===== src/rtl/imem_loader.sv =====
// Host byte-stream loader for the instruction memory write port: assembles little-endian words
// and holds the CPU while loading. Define IMEM_LOADER_CHECKSUM_EN to require a trailing XOR checksum byte.
module imem_loader #(
    parameter int ADDR_WIDTH = 8,
    parameter int DEPTH      = 256
) (
    input  logic                  clock,
    input  logic                  reset,
    input  logic                  start,
    input  logic                  byte_valid,
    input  logic [7:0]            byte_data,
    output logic                  byte_ready,
    output logic                  wren,
    output logic [ADDR_WIDTH-1:0] wr_address,
    output logic [31:0]           wr_data,
    output logic                  cpu_hold,
    output logic                  done,
    output logic                  error
);

    localparam logic [2:0] S_IDLE  = 3'd0;
    localparam logic [2:0] S_LEN   = 3'd1;
    localparam logic [2:0] S_DATA  = 3'd2;
    localparam logic [2:0] S_WRITE = 3'd3;
    localparam logic [2:0] S_FIN   = 3'd4;
    localparam logic [2:0] S_DONE  = 3'd5;
    localparam logic [2:0] S_ERROR = 3'd6;
`ifdef IMEM_LOADER_CHECKSUM_EN
    localparam logic [2:0] S_CSUM  = 3'd7;
`endif

    localparam logic [9:0] DEPTH_W = 10'(DEPTH);

    logic [2:0] state;
    logic [1:0] byte_cnt;
    logic [8:0] word_cnt;
    logic [7:0] len_reg;
    logic       xfer;
    logic       last_word;
    logic [9:0] n_words;
`ifdef IMEM_LOADER_CHECKSUM_EN
    logic [7:0] csum;
`endif

    // Handshake and status outputs decode the state register only, so ready never depends on valid.
    always_comb begin
        byte_ready = (state == S_LEN) || (state == S_DATA);
`ifdef IMEM_LOADER_CHECKSUM_EN
        byte_ready = byte_ready || (state == S_CSUM);
`endif
        wren     = (state == S_WRITE);
        done     = (state == S_FIN);
        error    = (state == S_ERROR);
        cpu_hold = (state != S_IDLE) && (state != S_FIN) && (state != S_DONE);
    end

    assign xfer      = byte_valid && byte_ready;
    assign last_word = (word_cnt == {1'b0, len_reg});
    assign n_words   = {2'b00, byte_data} + 10'd1;

    always_ff @(posedge clock) begin
        if (reset) begin
            state      <= S_IDLE;
            byte_cnt   <= 2'd0;
            word_cnt   <= 9'd0;
            len_reg    <= 8'd0;
            wr_address <= '0;
            wr_data    <= 32'd0;
`ifdef IMEM_LOADER_CHECKSUM_EN
            csum       <= 8'd0;
`endif
        end else begin
            case (state)
                S_IDLE, S_DONE, S_ERROR: begin
                    if (start) begin
                        state      <= S_LEN;
                        byte_cnt   <= 2'd0;
                        word_cnt   <= 9'd0;
                        wr_address <= '0;
`ifdef IMEM_LOADER_CHECKSUM_EN
                        csum       <= 8'd0;
`endif
                    end
                end
                S_LEN: begin
                    if (xfer) begin
                        len_reg <= byte_data;
                        state   <= (n_words > DEPTH_W) ? S_ERROR : S_DATA;
                    end
                end
                S_DATA: begin
                    if (xfer) begin
                        wr_data[{byte_cnt, 3'b000} +: 8] <= byte_data;
                        byte_cnt <= byte_cnt + 2'd1;
`ifdef IMEM_LOADER_CHECKSUM_EN
                        csum     <= csum ^ byte_data;
`endif
                        if (byte_cnt == 2'd3) begin
                            state <= S_WRITE;
                        end
                    end
                end
                S_WRITE: begin
                    // Address wraps naturally at the last word of a full-depth image.
                    wr_address <= wr_address + ADDR_WIDTH'(1);
                    word_cnt   <= word_cnt + 9'd1;
                    if (last_word) begin
`ifdef IMEM_LOADER_CHECKSUM_EN
                        state <= S_CSUM;
`else
                        state <= S_FIN;
`endif
                    end else begin
                        state <= S_DATA;
                    end
                end
`ifdef IMEM_LOADER_CHECKSUM_EN
                S_CSUM: begin
                    if (xfer) begin
                        state <= (byte_data == csum) ? S_FIN : S_ERROR;
                    end
                end
`endif
                S_FIN: begin
                    state <= S_DONE;
                end
                default: begin
                    state <= S_IDLE;
                end
            endcase
        end
    end

endmodule


===== config.mk =====
export PLATFORM = ihp-sg13g2
export DESIGN_NAME = imem_loader
export DESIGN_NICKNAME = d
export VERILOG_FILES = /design/src/rtl/imem_loader.sv
export SDC_FILE = /design/constraint.sdc
export NUM_CORES = 1
export LEC_CHECK = 0
export BUFFER_PORTS_ARGS = -buffer_cell sg13g2_buf_2
export CORE_MARGIN = 22
export CORE_UTILIZATION = 55
export CTS_CLUSTER_SIZE = 5
export DETAILED_ROUTE_END_ITERATION = 16
export PLACE_DENSITY = 0.77
export SYNTH_ARGS = -nofsm -noshare
export SYNTH_HDL_FRONTEND = slang
export SYNTH_SLANG_ARGS = --single-unit

===== constraint.sdc =====
create_clock -name clock -period 2.2 [get_ports clock]
set_input_delay 0.11 -clock clock [delete_from_list [all_inputs] [get_ports clock]]
set_output_delay 0.11 -clock clock [all_outputs]
set_load 0.01 [all_outputs]

# ---- Yosys cells after proc, flatten, opt, wreduce, memory -nomap -nowiden
# Index checks and enable logic that the tools add are counted.
# W data, S select, Z words.
dict set report totals {
  in_bits 12
  register_bits 62
  output_inout_bits 45
}
dict set report classes {
  addsub 5
  eq_ne 14
  muxes 15
  shift 2
  n_reduce_logical 14
  n_lt_le_gt_ge 1
}
# op count
set ops {}
lappend ops {{$bwmux W32} 1}
lappend ops {{$shift A8 B7 Y32 const A} 1}
lappend ops {{$shiftx A8 B7 Y32} 1}
lappend ops {{$mux W3} 6}
lappend ops {{$pmux W9 S2} 1}
lappend ops {{$pmux W8 S2} 1}
lappend ops {{$pmux W3 S5} 1}
lappend ops {{$add A8 B1 Y9 const B} 1}
lappend ops {{$add A9 B1 Y9 const B} 1}
lappend ops {{$eq A3 B3 Y1 const B} 3}
lappend ops {{$eq A9 B8 Y1} 1}
lappend ops {{$gt A9 B9 Y1 const B} 1}
lappend ops {{$mux W9} 1}
lappend ops {{$add A8 B1 Y8 const B} 1}
lappend ops {{$mux W8} 1}
lappend ops {{$neg A5 Y7} 1}
lappend ops {{$eq A3 B2 Y1 const B} 2}
lappend ops {{$ne A2 B2 Y1 const B} 3}
lappend ops {{$ne A3 B3 Y1 const B} 2}
lappend ops {{$reduce_and A2 Y1} 3}
lappend ops {{$mux W2} 2}
lappend ops {{$pmux W2 S2} 1}
lappend ops {{$reduce_and A4 Y1} 1}
lappend ops {{$reduce_bool A2 Y1} 2}
lappend ops {{other kinds (10)} 12}

# ---- Depth between registers and ports, before layout
# Gate-level depths: netlist of run 1.
dict set report depth {
  word_depth 5
  depth_mapped 8
  mapped_depth_nobuf 5
}

# ---- Worst setup path after synthesis of run 1
# OpenSTA, ideal clock, no wires.
dict set report synth_timing {
  kind {register to register}
  startpoint {reg state[0]}
  endpoint {reg wr_data[0]}
  setup_slack_ns 1.144
  stages_incl_launch_ff 8
  t_arrival_ns 0.930
  synth_period_minus_slack_ns 1.056
  cell_sequence {dfrbpq_1 > buf_8 > nand2b_2 > buf_8 > nor3_2 > nor2b_2 > nand2_1 > a21oi_1}
}
dict set report synth_between {
  elab_chain_len 4
}
# element line
set synth_rtl {}
lappend synth_rtl {{start: declaration} 34} ;# logic [2:0] state;
lappend synth_rtl {{start signal: assignment} 88} ;# state <= (n_words > DEPTH_W) ? S_ERROR : S_DATA;
lappend synth_rtl {{$eq A3 B1 Y1 or $eq A3 B2 Y1 (tied branches)} {47, 73}}
lappend synth_rtl {{$logic_or A1 B1 Y1} 47} ;# byte_ready = (state == S_LEN) || (state == S_DATA);
lappend synth_rtl {{$logic_and A1 B1 Y1} 57} ;# assign xfer = byte_valid && byte_ready;
lappend synth_rtl {{$reduce_and A2 Y1 (no line) (*)} -}
lappend synth_rtl {{end signal: indexed assignment} 93} ;# wr_data[{byte_cnt, 3'b000} +: 8] <= byte_data;
lappend synth_rtl {{end: declaration} 15} ;# output logic [31:0] wr_data,
# Mark *: on every way between the ends. The rest lies on a longest branch, timed or not.
# A chain may end at the register's enable or synchronous reset.

# ---- Final worst setup path of run 1
dict set report layout_timing {
  startpoint {reg state[1]}
  endpoint {out wren}
}
dict set report layout_between {
  elab_chain_len 1
}
# element line
set layout_rtl {}
lappend layout_rtl {{$eq A3 B2 Y1} 51} ;# wren = (state == S_WRITE);
lappend layout_rtl {{end: declaration} 13} ;# output logic wren,
# Every way passes these cells.

==> results by stage, run 1 <==
STA:
- The final max-slew violation count came to 0.
- The count of final hold-check violations is 0.
- On the final layout, the worst hold slack is ~10 ps.
- The worst path meets setup with 672 ps of slack.
- Timing would allow up to 0.655 GHz.
- The minimum clock period after layout is 1530 ps.
- Setup repair after global routing left no endpoint under its margin.
- In the final timing run, aggregate negative setup slack is 0 ps.
- The fraction of the cycle the final worst path needs is 0.694.
- At the pin with the least slew margin, the transition time is about 400 ps.
- The worst slew slack as a fraction of its limit is 0.836.
- The worst clock skew is between 2 and 3 ps.
- The number of max-fanout violations in the final report was 1.
- The count of final setup violators is 0.

Setup path:
- STA classifies the critical path startpoint as a flop.
- The endpoint required time on the critical path is 2090 ps.
- The worst register-to-register path ends at wr_data[5].
- The peak per-stage delay on the critical path is 330 ps.
- Traced cell by cell, the critical path runs through nand3b_1 -> buf_1 -> inv_1 -> buf_2.
- The largest individual stage delay along the critical path comes from the cell sg13g2_nand3b_1.
- Data arrives at the worst endpoint at 1420 ps.
- The first element of the critical path is state[1].
- The worst-case reg-to-reg path depth is 7.
- The setup slack of the most critical reg-to-reg path is between 700 and 800 ps.
- The worst setup path is captured at an output port.
- The number of buffers and inverters on the critical path is 3.
- The maximum fanout along the worst path is 8.
- The start-to-end type of the worst setup path is flop to output port.
- The source of the worst register-to-register timing path is state[2].
- The dominant delay contributor by cell family on the critical path is buffers and inverters.

Placed design:
- At the end of routability-driven placement, the weighted congestion stood at 0.537.
- The number of placed instances, taps included, is 471.
- Summed over all nets, the half-perimeter wirelength after detailed placement is around 8600 µm.
- In this run the cell area measured after placement is 0.00660 mm².
- OpenSTA, run right after detailed placement, puts the worst setup slack at 786 ps.
- Input and output buffers added on the ports amount to between 50 and 60.

Die:
- The area of the die is roughly 0.021 mm².
- The die height is 146 µm.
- For this configuration, the core starts out at a cell density of 0.571.
- The number of core rows is 26.
- The number of tap cells inserted is 0.
- The x dimension of the die is 146 µm.
- During I/O placement, the number of pins put on the boundary was 57.
- After floorplanning, the core was sized to cover 0.0100 mm².

Clock network:
- Gates resized during post-CTS repair numbered 0.
- The root buffer selected by CTS is sg13g2_buf_4.
- In this run, CTS created clock tree buffers numbering 17.
- The clock edge transition at the registers on the reported setup and hold paths is 30 ps.
- For this design, the sink count on the clock tree is 62.
- The buffer depth of the longest clock path is 2.
- The clock tree synthesis step divided the H-tree into 4 levels.
- The clock tree from TritonCTS is built.
- The clock latency reported for the late side of the worst-skew pair is between 300 and 400 ps.
- The number of setup buffers added after CTS is 0.

Final layout:
- After routing the design area is 0.00705 mm².
- In the layout the commonest cells are sg13g2_nand2_1 (85), sg13g2_dfrbpq_1 (62), sg13g2_tiehi (62).
- The number of antenna repair diodes is 0.
- The post-synthesis to final-layout area growth is 23.5%.
- The layout has 489 filler cells.
- The footprint of the multi-input gates is 0.00244 mm².
- The leading cell type in the layout, fill and taps excluded is sg13g2_nand2_1.
- Ranked by flip-flop count, first place goes to wr_data.
- The number of flip-flops under the largest register name is 32.
- Summing all flip-flop and latch instances after layout gives 0.00304 mm².
- The ratio of cells with drive above 1 in the final layout is 0.166.
- In the final layout, the registers with the most flip-flops are wr_data: 32 flops, word_cnt: 9 flops.
- At the end of the flow, the number of nets in the layout was 505.
- The number of non-filler instances in the completed layout is 493.

Worst hold path:
- The class of the tightest hold or removal check is input port to flop.
- The end of the worst hold path is wr_data[14].
- The startpoint identified for the worst hold timing path is byte_data[6].
- The worst hold path passes through 3 cells.

Yosys:
- The area share of the largest cell type after synthesis is 0.532.
- Dividing the synthesized area by the synthesized cell count gives about 16 µm².
- The library cell occupying the most area in the post-synthesis netlist is sg13g2_dfrbpq_1.
- The mapped netlist covers 0.00571 mm².
- The number of instances in the synthesized netlist is between 300 and 400.
- By area the synthesized netlist is led by sg13g2_dfrbpq_1 (53%), sg13g2_nand2_1 (11%), sg13g2_a21oi_1 (9.2%).
- The total of warnings raised by yosys is 1.
- The synthesized netlist contains 35 unique library cells.
- The synthesis-stage register bit count is 62.
- The portion of the post-synthesis area used by sequential elements is 0.532.

GRT:
- The number of global-route vias before repair is between 2,000 and 3,000.
- The global-route wire length before repair is roughly 18,000 µm.
- The initial antenna violation count is 0.
- The overflow left after global routing is 0.
- Entering global routing, the biggest net connects 17 pins.
- In the global route stage, overall resource usage came out at 0.0756.

Routing:
- The residual DRC count is 0.
- The detailed router finished its first iteration with 224 violations.
- The via count is 2,740.
- The final routed wirelength across all metal layers is roughly 11,000 µm.
- The detailed-routing iteration count for the pre-antenna-repair pass is 4.
- The remaining antenna violation count after routing is 0.
- Using the TritonRoute via totals, the vias-per-cell ratio works out to 5.56.
- The routed wire length per instance is 22.8 µm.

Power and ir drop:
- The worst-case IR drop observed on VDD is 8.77 mV.
- The power density of the placed cells is 410 mW/mm².
- The static leakage is 219 nW.

Status:
- The flow ran to the end, but the final reports show violations.
- The final reports fail on max-fanout violations.

Job:
- Max-cap violations in this run came to 0.
==> final cells by class <==
cell class | instances | area share
sequential | 62 | 0.431
multi-input combinational | 266 | 0.346
timing repair buffer | 76 | 0.0965
tie | 62 | 0.0638
clock buffer | 17 | 0.0556
inverter | 8 | 0.00617
clock inverter | 2 | 0.00154
==> worst max path at each step <==
stage | slack, ps | endpoint | cells after the start
2_1_floorplan | 1140 | wr_data[0] | 7
3_3_place_gp | 850 | state[2] | 7
3_5_place_dp | 790 | wr_data[3] | 7
4_1_cts | 640 | wren | 4
5_1_grt | 530 | wren | 4
6_report | 670 | wren | 4
==> cells by family (layout without fill, tap and decap cells) <==
family	after synthesis	after routing	synth area share
DFF	62	62	0.532
buffers and inverters	26	103	0.0394
AOI/OAI and AO/OA	86	86	0.140
other	1	62	0.00127
muxes	2	2	0.00636
and+or+nand+nor	166	166	0.250
xor gates and xnor gates	12	12	0.0305
==> power by group <==
group          internal [W]  total, W  switching, W
registers           0.00160   0.00164     0.0000334
logic              0.000144  0.000401      0.000257
clock network      0.000549  0.000851      0.000302
==> per-layer routing <==
layer | global-route usage | up-vias | wire length, µm
Metal1 | - | 1460 | -
Metal5 | 0 | - | 0
Metal2 | 0.203 | 1231 | 6290
Metal4 | 0 | 0 | 176
Metal3 | 0.111 | 49 | 4750
==> what timing repair did <==
item                                    4_1_cts  5_1_grt
endpoints found under the setup margin        0        0
hold buffers                                  2        1
endpoints found under the hold margin         7        1
==> stage by stage <==
stage          power [W]  utilization
6_report         0.00289        0.705
5_1_grt          0.00300        0.705
4_1_cts          0.00291        0.704
3_5_place_dp     0.00205        0.660
3_3_place_gp     0.00205        0.660
2_1_floorplan    0.00195            -
==> synthesized netlist by cell type <==
| library cell | number |
|---|---|
| sg13g2_nand2_1 | 85 |
| sg13g2_dfrbpq_1 | 62 |
| sg13g2_a21oi_1 | 58 |
| sg13g2_nor2_1 | 21 |
| sg13g2_o21ai_1 | 21 |
| sg13g2_nand2b_1 | 12 |
| sg13g2_xnor2_1 | 11 |
| sg13g2_nand3_1 | 10 |
| sg13g2_buf_1 | 9 |
| sg13g2_inv_1 | 8 |
| sg13g2_buf_2 | 6 |
| sg13g2_nand3b_1 | 5 |
| sg13g2_nand4_1 | 4 |
| sg13g2_or2_1 | 4 |
| sg13g2_a21o_1 | 3 |
| sg13g2_a22oi_1 | 3 |
| sg13g2_and2_1 | 3 |
| sg13g2_and3_1 | 3 |
| sg13g2_nand2b_2 | 3 |
| sg13g2_nor2b_1 | 3 |
| sg13g2_nor3_1 | 3 |
| sg13g2_buf_8 | 2 |
| sg13g2_mux2_1 | 2 |
| sg13g2_nor3_2 | 2 |
| sg13g2_nor4_2 | 2 |
| sg13g2_a221oi_1 | 1 |
| sg13g2_and4_1 | 1 |
| sg13g2_buf_4 | 1 |
| sg13g2_nand2_2 | 1 |
| sg13g2_nor2b_2 | 1 |
| sg13g2_nor4_1 | 1 |
| sg13g2_or3_1 | 1 |
| sg13g2_or4_1 | 1 |
| sg13g2_tiehi | 1 |
| sg13g2_xor2_1 | 1 |
==> worst reg2reg max path: stages (launching register included) <==
cell and delay (ps):
sg13g2_dfrbpq_1 190, sg13g2_buf_1 140, sg13g2_buf_1 160, sg13g2_nand2b_2 190, sg13g2_nor3_2 180, sg13g2_nor2b_2 260, sg13g2_nand2_1 100, sg13g2_a21oi_1 90
(Power assumes the default switching activity.)
==> inputs of run 2 (changes only) <==
--- a/config.mk
+++ b/config.mk
@@ -7,10 +7,10 @@
 export LEC_CHECK = 0
 export BUFFER_PORTS_ARGS = -buffer_cell sg13g2_buf_2
 export CORE_MARGIN = 22
-export CORE_UTILIZATION = 55
+export CORE_UTILIZATION = 51
 export CTS_CLUSTER_SIZE = 5
 export DETAILED_ROUTE_END_ITERATION = 16
-export PLACE_DENSITY = 0.77
+export PLACE_DENSITY = 0.75
 export SYNTH_ARGS = -nofsm -noshare
 export SYNTH_HDL_FRONTEND = slang
 export SYNTH_SLANG_ARGS = --single-unit
==> constraint.sdc (replaced) <==
create_clock -name clock -period 1.3 [get_ports clock]
set_input_delay 0.065 -clock clock [delete_from_list [all_inputs] [get_ports clock]]
set_output_delay 0.065 -clock clock [all_outputs]
set_load 0.01 [all_outputs]
==> run 2 against run 1 <==
The run still ends with max-fanout violations unresolved. Cell area is 5.1% higher. First-iteration DRC count shrank 26%. Via count up 3.0%. Register-to-register slack got worse by 690 ps. Routed wire length up 4.2%. Global-route usage down 0.16 points. Clock skew about the same. Critical path depth increased by 4. Sequential share of layout area shrank 2.1 points. Cell count rose by 5.7%.
==> results by stage, run 2 (synthesis results as in run 1) <==
Status:
- The run finished, with violations left.
- The final reports fail on max-fanout violations.

Routing:
- The residual DRC count is 0 (unchanged).
- The first-iteration detailed-routing DRC count is 165 (-26%).
- The via count is 2,823 (+3.0%).
- The detailed-routing iteration count for the pre-antenna-repair pass was 4 (unchanged).
- The routed wire length per instance is 22.4 µm (-1.4%).
- The remaining antenna violation count after routing is 0 (unchanged).
- The final routed wirelength across all metal layers is 11,700 µm (+4.2%).
- The number of vias per cell is 5.42 (-2.5%).

GRT:
- The number of global-route vias before repair came to 2,873 (+4.4%).
- The overflow left after global routing is 0 (unchanged).
- The maximum number of pins on one net before global-route repair is 17 (unchanged).
- The initial antenna violation count is 0 (unchanged).
- The aggregate global-route resource usage came to 0.0739 (-0.00163).
- The global-route wire length before repair is 18,100 µm (+1.0%).

Clock network:
- The deepest level of the CTS H-tree is 4 (unchanged).
- The buffer depth of the longest clock path is 2 (unchanged).
- The clock edge transition at the registers on the reported setup and hold paths is 30 ps (about the same).
- The clock tree from TritonCTS is built.
- The number of sinks on the clock net is 62 (unchanged).
- The cell sitting at the root of the clock tree is a sg13g2_buf_4.
- The number of CTS-inserted buffers is 17 (unchanged).
- The clock latency reported for the late side of the worst-skew pair is 330 ps (about the same).

Die:
- The die height came to 150 µm (+2.7%).
- The area of the die came to 0.0224 mm² (+5.4%).
- The x dimension of the die is 150 µm (+2.7%).
- The initial cell density of the core is 0.530 (-0.0411).
- The number of core rows was 27 (+3.8%).
- The number of tap cells inserted was 0 (unchanged).
- The core box area came to 0.0108 mm² (+7.8%).
- The number of ports placed on the die boundary is 57 (unchanged).

Setup path:
- The source of the worst register-to-register timing path is state[2].
- In this run the critical register-to-register path is captured at wr_address[7].
- The startpoint type of the worst setup path is a flop.
- The endpoint required time on the critical path is 1510 ps (-580 ps).
- Among the stages of the critical path, the cell type that occurs most often is sg13g2_nand4_1.
- STA classifies the critical path endpoint as a flop.
- The critical path is of the flop to flop type.
- The maximum fanout along the worst path is 8 (unchanged).
- The dominant delay contributor by cell family on the critical path is simple AND/OR/NAND/NOR gates.
- Walking the worst path, the cells encountered are buf_8 -> buf_4 -> nand3b_1 -> buf_2 -> nor2b_1 -> nand4_1 -> nand4_1 -> o21ai_1.
- The buffers plus inverters on the worst setup path came to 3 (unchanged).
- The worst endpoint data arrival time came to 1440 ps (+20 ps).
- The peak per-stage delay on the critical path came to 210 ps (-120 ps).
- The standard cell with the maximum stage delay on the critical path is sg13g2_dfrbpq_2.
- The worst-case reg-to-reg path depth is 8 (+1).
- The setup slack of the most critical reg-to-reg path is 70 ps (-690 ps).

Final layout:
- Leaving out fill and tap cells, the most frequent cell in the layout is sg13g2_nand2_1.
- The count of fill cells added during filler insertion is 543 (+11%).
- In the layout the commonest cells are sg13g2_nand2_1 (85), sg13g2_tiehi (62), sg13g2_buf_2 (62).
- Counting flops per register, the top entry is wr_data.
- The number of non-filler instances in the completed layout is 521 (+5.7%).
- The number of antenna repair diodes was 0 (unchanged).
- The largest registers in the layout are wr_data: 32 flops, word_cnt: 9 flops.
- The core utilization of the finished layout is 0.688 (-0.0177).
- The ratio of cells with drive above 1 in the final layout is 0.190 (+0.0237).
- The number of nets in the finished design is 533 (+5.5%).
- The number of flip-flops under the largest register name is 32 (unchanged).
- The post-route standard cell area excluding fillers is 0.00741 mm² (+5.1%).
- Relative to the synthesized area, the layout overhead comes to 29.8%.

Placed design:
- The number of placed cells counting well taps is 480 (+1.9%).
- The number of port buffers was 56 (unchanged).
- The global placer's final weighted congestion is 0.529 (-1.5%).
- The instance area at placement is 0.00672 mm² (+1.8%).
- The half-perimeter wire length after placement came to 8730 µm (+2.0%).

Power and ir drop:
- The power density of the placed cells is 683 mW/mm² (+67%).
- The maximum resistive drop on vdd is 6.09 mV (-31%).
- The power consumption was 0.00506 W (+75%).
- The static leakage was 250 nW (+14%).

Worst hold path:
- The worst hold path stage count came to 4 (+1).
- The worst hold path terminates at state[0].
- The critical hold path startpoint is byte_valid.
- The class of the tightest hold or removal check is input port to flop.

STA:
- The setup TNS after final layout came to 0 ps (unchanged).
- The number of max-fanout violations in the final report is 1 (unchanged).
- The count of final hold-check violations is 0 (unchanged).
- The maximum operating frequency is between 0.8 and 0.9 GHz.
- The count of final setup violators is 0 (unchanged).
- The fraction of the cycle the final worst path needs is 0.943.
- Setup repair after global routing could not meet its margin everywhere.
- The slew at the pin closest to its max-slew limit is 327 ps (-83.7 ps).
- The final max-slew violation count was 0 (unchanged).
- The worst clock skew is 3.36 ps (+0.449 ps).
- The worst slew slack as a fraction of its limit was 0.870 (+0.0334).
- The smallest clock period supported by the final layout is computed as 1230 ps.

Job:
- The max-cap violation count is 0 (unchanged).
-- run 2: worst max path at each step --
stage | startpoint | endpoint | slack, ps | cells after the start
floorplan | state[0] | wr_data[0] | 240 | 7
global placement | state[1] | wr_data[5] | 80 | 5
detailed placement | state[2] | state[1] | -70 | 8
CTS | state[2] | wren | 9 | 6
global route | state[2] | state[2] | -5 | 9
finish | state[2] | wr_address[7] | 70 | 8
-- run 2: worst register-to-register path: stages, from the launching register on --
cell	delay [ps]
sg13g2_dfrbpq_2	210
sg13g2_buf_8	80
sg13g2_buf_4	80
sg13g2_nand3b_1	160
sg13g2_buf_2	140
sg13g2_nor2b_1	140
sg13g2_nand4_1	170
sg13g2_nand4_1	90
sg13g2_o21ai_1	50
-- run 2: through the flow --
step | hold slack, ps | setup slack (ps)
floorplan | 171 | 244
global placement | 234 | 78.9
detailed placement | 242 | -67.2
CTS | 89.6 | 9.38
global route | 114 | -5.44
finish | 110 | 74.1
-- run 2: layout make-up --
cell class | count | area (µm²) | area share
flip-flops and latches | 62 | 3040 | 0.410
clock inverters | 2 | 10.9 | 0.00147
tie cells | 62 | 450 | 0.0607
clock buffers | 17 | 392 | 0.0529
multi-input cells | 266 | 2470 | 0.333
inverters | 8 | 49.0 | 0.00661
repair buffers | 104 | 1010 | 0.136
-- run 2: metal layers --
layer   wire, µm  track usage
Metal2      6330        0.195
Metal3      4860        0.111
Metal4       476            0
Metal5        20            0
-- run 2: what timing repair did --
action | CTS | global route
setup buffers | 10 | 3
hold buffers | 9 | 0
pin swaps | 2 | 2
hold endpoints to repair | 42 | 0
setup endpoints to repair | 16 | 26
gates resized for setup | 4 | 10
-- run 2: where the power goes --
group / internal, W / total [W] / switching (W)
clock: 0.000930 / 0.00146 / 0.000528
combinational: 0.000346 / 0.000823 / 0.000478
sequential: 0.00272 / 0.00278 / 0.0000647
total: 0.00399 / 0.00506 / 0.00107
==> inputs of run 3 (changes only) <==
==> constraint.sdc (replaced) <==
create_clock -name clock -period 1.3 [get_ports clock]
set_input_delay 0.26 -clock clock [delete_from_list [all_inputs] [get_ports clock]]
set_output_delay 0.26 -clock clock [all_outputs]
set_load 0.01 [all_outputs]
==> run 3 against run 2 <==
The flow still finishes with violations (max-fanout violations). Sequential cell count unchanged. Largest cell class unchanged. First-iteration DRC count fell by 5.5%. Register-to-register slack improved by 50 ps. Die area did not move. Sequential power barely moved. Critical path type is now flop to output port. Cell area shrank 2.9%. Largest power group unchanged. Global-route usage shrank 0.20 points. Cell count is 3.3% lower. Maximum frequency decreased by 0.14%.
==> results by stage, run 3 (synthesis results as in run 1) <==
Status:
- The run finished, with violations left.
- The checks that failed: max-fanout violations.

Final layout:
- The number of non-filler instances in the completed layout is 504 (-3.3%).
- The post-route standard cell area excluding fillers came to 0.00720 mm² (-2.9%).
- The number of nets in the finished design is 516 (-3.2%).
- The library cell used most frequently in the layout, excluding fill and tap cells, is sg13g2_nand2_1.
- The number of antenna repair diodes is 0 (unchanged).
- The ratio of cells with drive above 1 in the final layout is 0.192 (+0.00244).
- In the layout the commonest cells are sg13g2_nand2_1 (84), sg13g2_tiehi (62), sg13g2_dfrbpq_1 (59).
- Ranked by flip-flop count, first place goes to wr_data.
- The count of fill cells added during filler insertion is 559 (+2.9%).
- The post-synthesis to final-layout area growth is 26.1%.
- The largest registers in the layout are wr_data: 32 flops, word_cnt: 9 flops.
- The number of flip-flops under the largest register name is 32 (unchanged).

Setup path:
- The maximum fanout along the worst path is 7 (-1).
- The startpoint type of the worst setup path is a flop.
- The worst endpoint data arrival time is 970 ps (-470 ps).
- The element type at the critical path end is an output port.
- The worst-case reg-to-reg path depth was 7 (-1).
- The critical path in this run is classified as flop to output port.
- The endpoint required time on the critical path is 1040 ps (-470 ps).

Routing:
- The final routed wirelength across all metal layers is 11,200 µm (-3.8%).
- The residual DRC count was 0 (unchanged).
- The first-iteration detailed-routing DRC count is 156 (-5.5%).
- The routed wire length per instance is 22.3 µm (-0.60%).
- The via count is 2,746 (-2.7%).
- The detailed-routing iteration count for the pre-antenna-repair pass was 4 (unchanged).
- The number of vias per cell was 5.45 (+0.55%).
- The remaining antenna violation count after routing is 0 (unchanged).

Clock network:
- The hold-fix buffer count after cts is 0 (-9).
- The number of CTS-inserted buffers is 17 (unchanged).
- The clock latency reported for the late side of the worst-skew pair is 330 ps (about the same).
- The root buffer selected by CTS is sg13g2_buf_4.
- The deepest level of the CTS H-tree is 4 (unchanged).
- The clock edge transition at the registers on the reported setup and hold paths is 30 ps (about the same).
- TritonCTS built the clock tree.
- The number of sinks on the clock net came to 62 (unchanged).
- The buffer depth of the longest clock path is 2 (unchanged).

STA:
- The count of final hold-check violations came to 0 (unchanged).
- Setup repair after global routing left no endpoint under its margin.
- The number of max-fanout violations in the final report is 1 (unchanged).
- The worst slew slack as a fraction of its limit is 0.871 (+0.00115).
- The maximum operating frequency is 0.815 GHz (-0.14%).
- The slew at the pin closest to its max-slew limit is 324 ps (-2.89 ps).
- The worst clock skew is 5.01 ps (+1.64 ps).
- The minimum clock period after layout is 1230 ps (+1.74 ps).
- The setup TNS after final layout is 0 ps (unchanged).
- The fraction of the cycle the final worst path needs was 0.944 (+0.00134).
- The final max-slew violation count is 0 (unchanged).
- The count of final setup violators is 0 (unchanged).

Placed design:
- The instance area at placement is 0.00670 mm² (-0.27%).
- The global placer's final weighted congestion is 0.530 (+0.25%).
- The number of port buffers is 56 (unchanged).
- The number of placed cells counting well taps came to 480 (unchanged).
- The half-perimeter wire length after placement is 8700 µm (-0.40%).

Die:
- The x dimension of the die is 150 µm (unchanged).
- The initial cell density of the core was 0.530 (unchanged).
- The number of tap cells inserted is 0 (unchanged).
- The area of the die came to 0.0224 mm² (unchanged).
- The number of core rows is 27 (unchanged).
- The die height is 150 µm (unchanged).
- The core box area is 0.0108 mm² (unchanged).
- The number of ports placed on the die boundary was 57 (unchanged).

Power and ir drop:
- The maximum resistive drop on vdd was 8.70 mV (+43%).
- The static leakage is 257 nW (+2.9%).
- The power density of the placed cells was 699 mW/mm² (+2.3%).

GRT:
- The overflow left after global routing is 0 (unchanged).
- The global-route wire length before repair came to 17,800 µm (-1.7%).
- The initial antenna violation count was 0 (unchanged).
- The maximum number of pins on one net before global-route repair is 17 (unchanged).
- The number of global-route vias before repair is 2,870 (-0.10%).
- The aggregate global-route resource usage is 0.0720 (-0.00196).

Job:
- The max-cap violation count is 0 (unchanged).

Worst hold path:
- The tightest min-delay check is of the input port to flop type.
- The worst hold path stage count came to 2 (-2).
-- run 3: cell types whose count changed in the layout (fill, tap and decap cells not counted), moves of 2 or more --
| cell | previous run | this run |
|---|---|---|
| sg13g2_buf_1 | 29 | 24 |
| sg13g2_buf_2 | 62 | 58 |
| sg13g2_dfrbpq_2 | 1 | 3 |
| sg13g2_dfrbpq_1 | 61 | 59 |
| sg13g2_nor2_2 | 2 | 0 |
| sg13g2_nor2_1 | 19 | 21 |
| sg13g2_dlygate4sd3_1 | 9 | 0 |
| sg13g2_inv_1 | 9 | 7 |
| sg13g2_inv_2 | 0 | 2 |
-- run 3: final timing paths --
| path | start | to | slack, ps |
|---|---|---|---|
| min reg2reg | wr_data[9] | wr_data[9] | 300 |
| min | reset | word_cnt[2] | 110 |
| max reg2reg | state[2] | wr_address[7] | 120 |
| max | state[1] | byte_ready | 70 |
-- run 3: metal layers --
metal	share of wire	GRT usage	up-vias	wire, µm
Metal4	0.035	0.00105	4	396
Metal1	-	-	1482	-
Metal2	0.52	0.179	1189	5840
Metal5	0.0025	0	-	28
Metal3	0.44	0.116	71	4980
-- run 3: worst max-delay path: stages, from the launching register on --
cell             delay [ps]
sg13g2_dfrbpq_2         210
sg13g2_buf_4            100
sg13g2_nand2b_2         120
sg13g2_a21oi_1          100
sg13g2_buf_2            110
-- run 3: cell type report --
type | count | area, µm² | area share
clock buffers | 17 | 392 | 0.0544
clock inverters | 2 | 10.9 | 0.00151
inverters | 8 | 52.6 | 0.00731
multi-input cells | 266 | 2450 | 0.340
flip-flops and latches | 62 | 3040 | 0.423
tie cells | 62 | 450 | 0.0625
repair buffers | 87 | 800 | 0.111
-- run 3: through the flow --
stage / power, W / setup WS [ps] / hold WS (ps) / util
3_5_place_dp: 0.00353 / 59.5 / 292 / 0.622
3_3_place_gp: 0.00351 / 105 / 287 / 0.622
6_report: 0.00503 / 72.4 / 111 / 0.668
5_1_grt: 0.00521 / 0.203 / 105 / 0.668
2_1_floorplan: 0.00331 / 244 / 284 / -
4_1_cts: 0.00501 / 0.0321 / 98.9 / 0.661
-- run 3: power breakdown --
group / switching [W] / total [W] / internal [W]
registers: 0.0000586 / 0.00278 / 0.00272
clock network: 0.000536 / 0.00147 / 0.000929
logic: 0.000462 / 0.000786 / 0.000324
-- run 3: timing repair --
item                       in CTS  in global routing
pin swaps                       1                  0
setup buffers                   1                  5
setup endpoints to repair       4                 12
gates resized for setup         9                  8
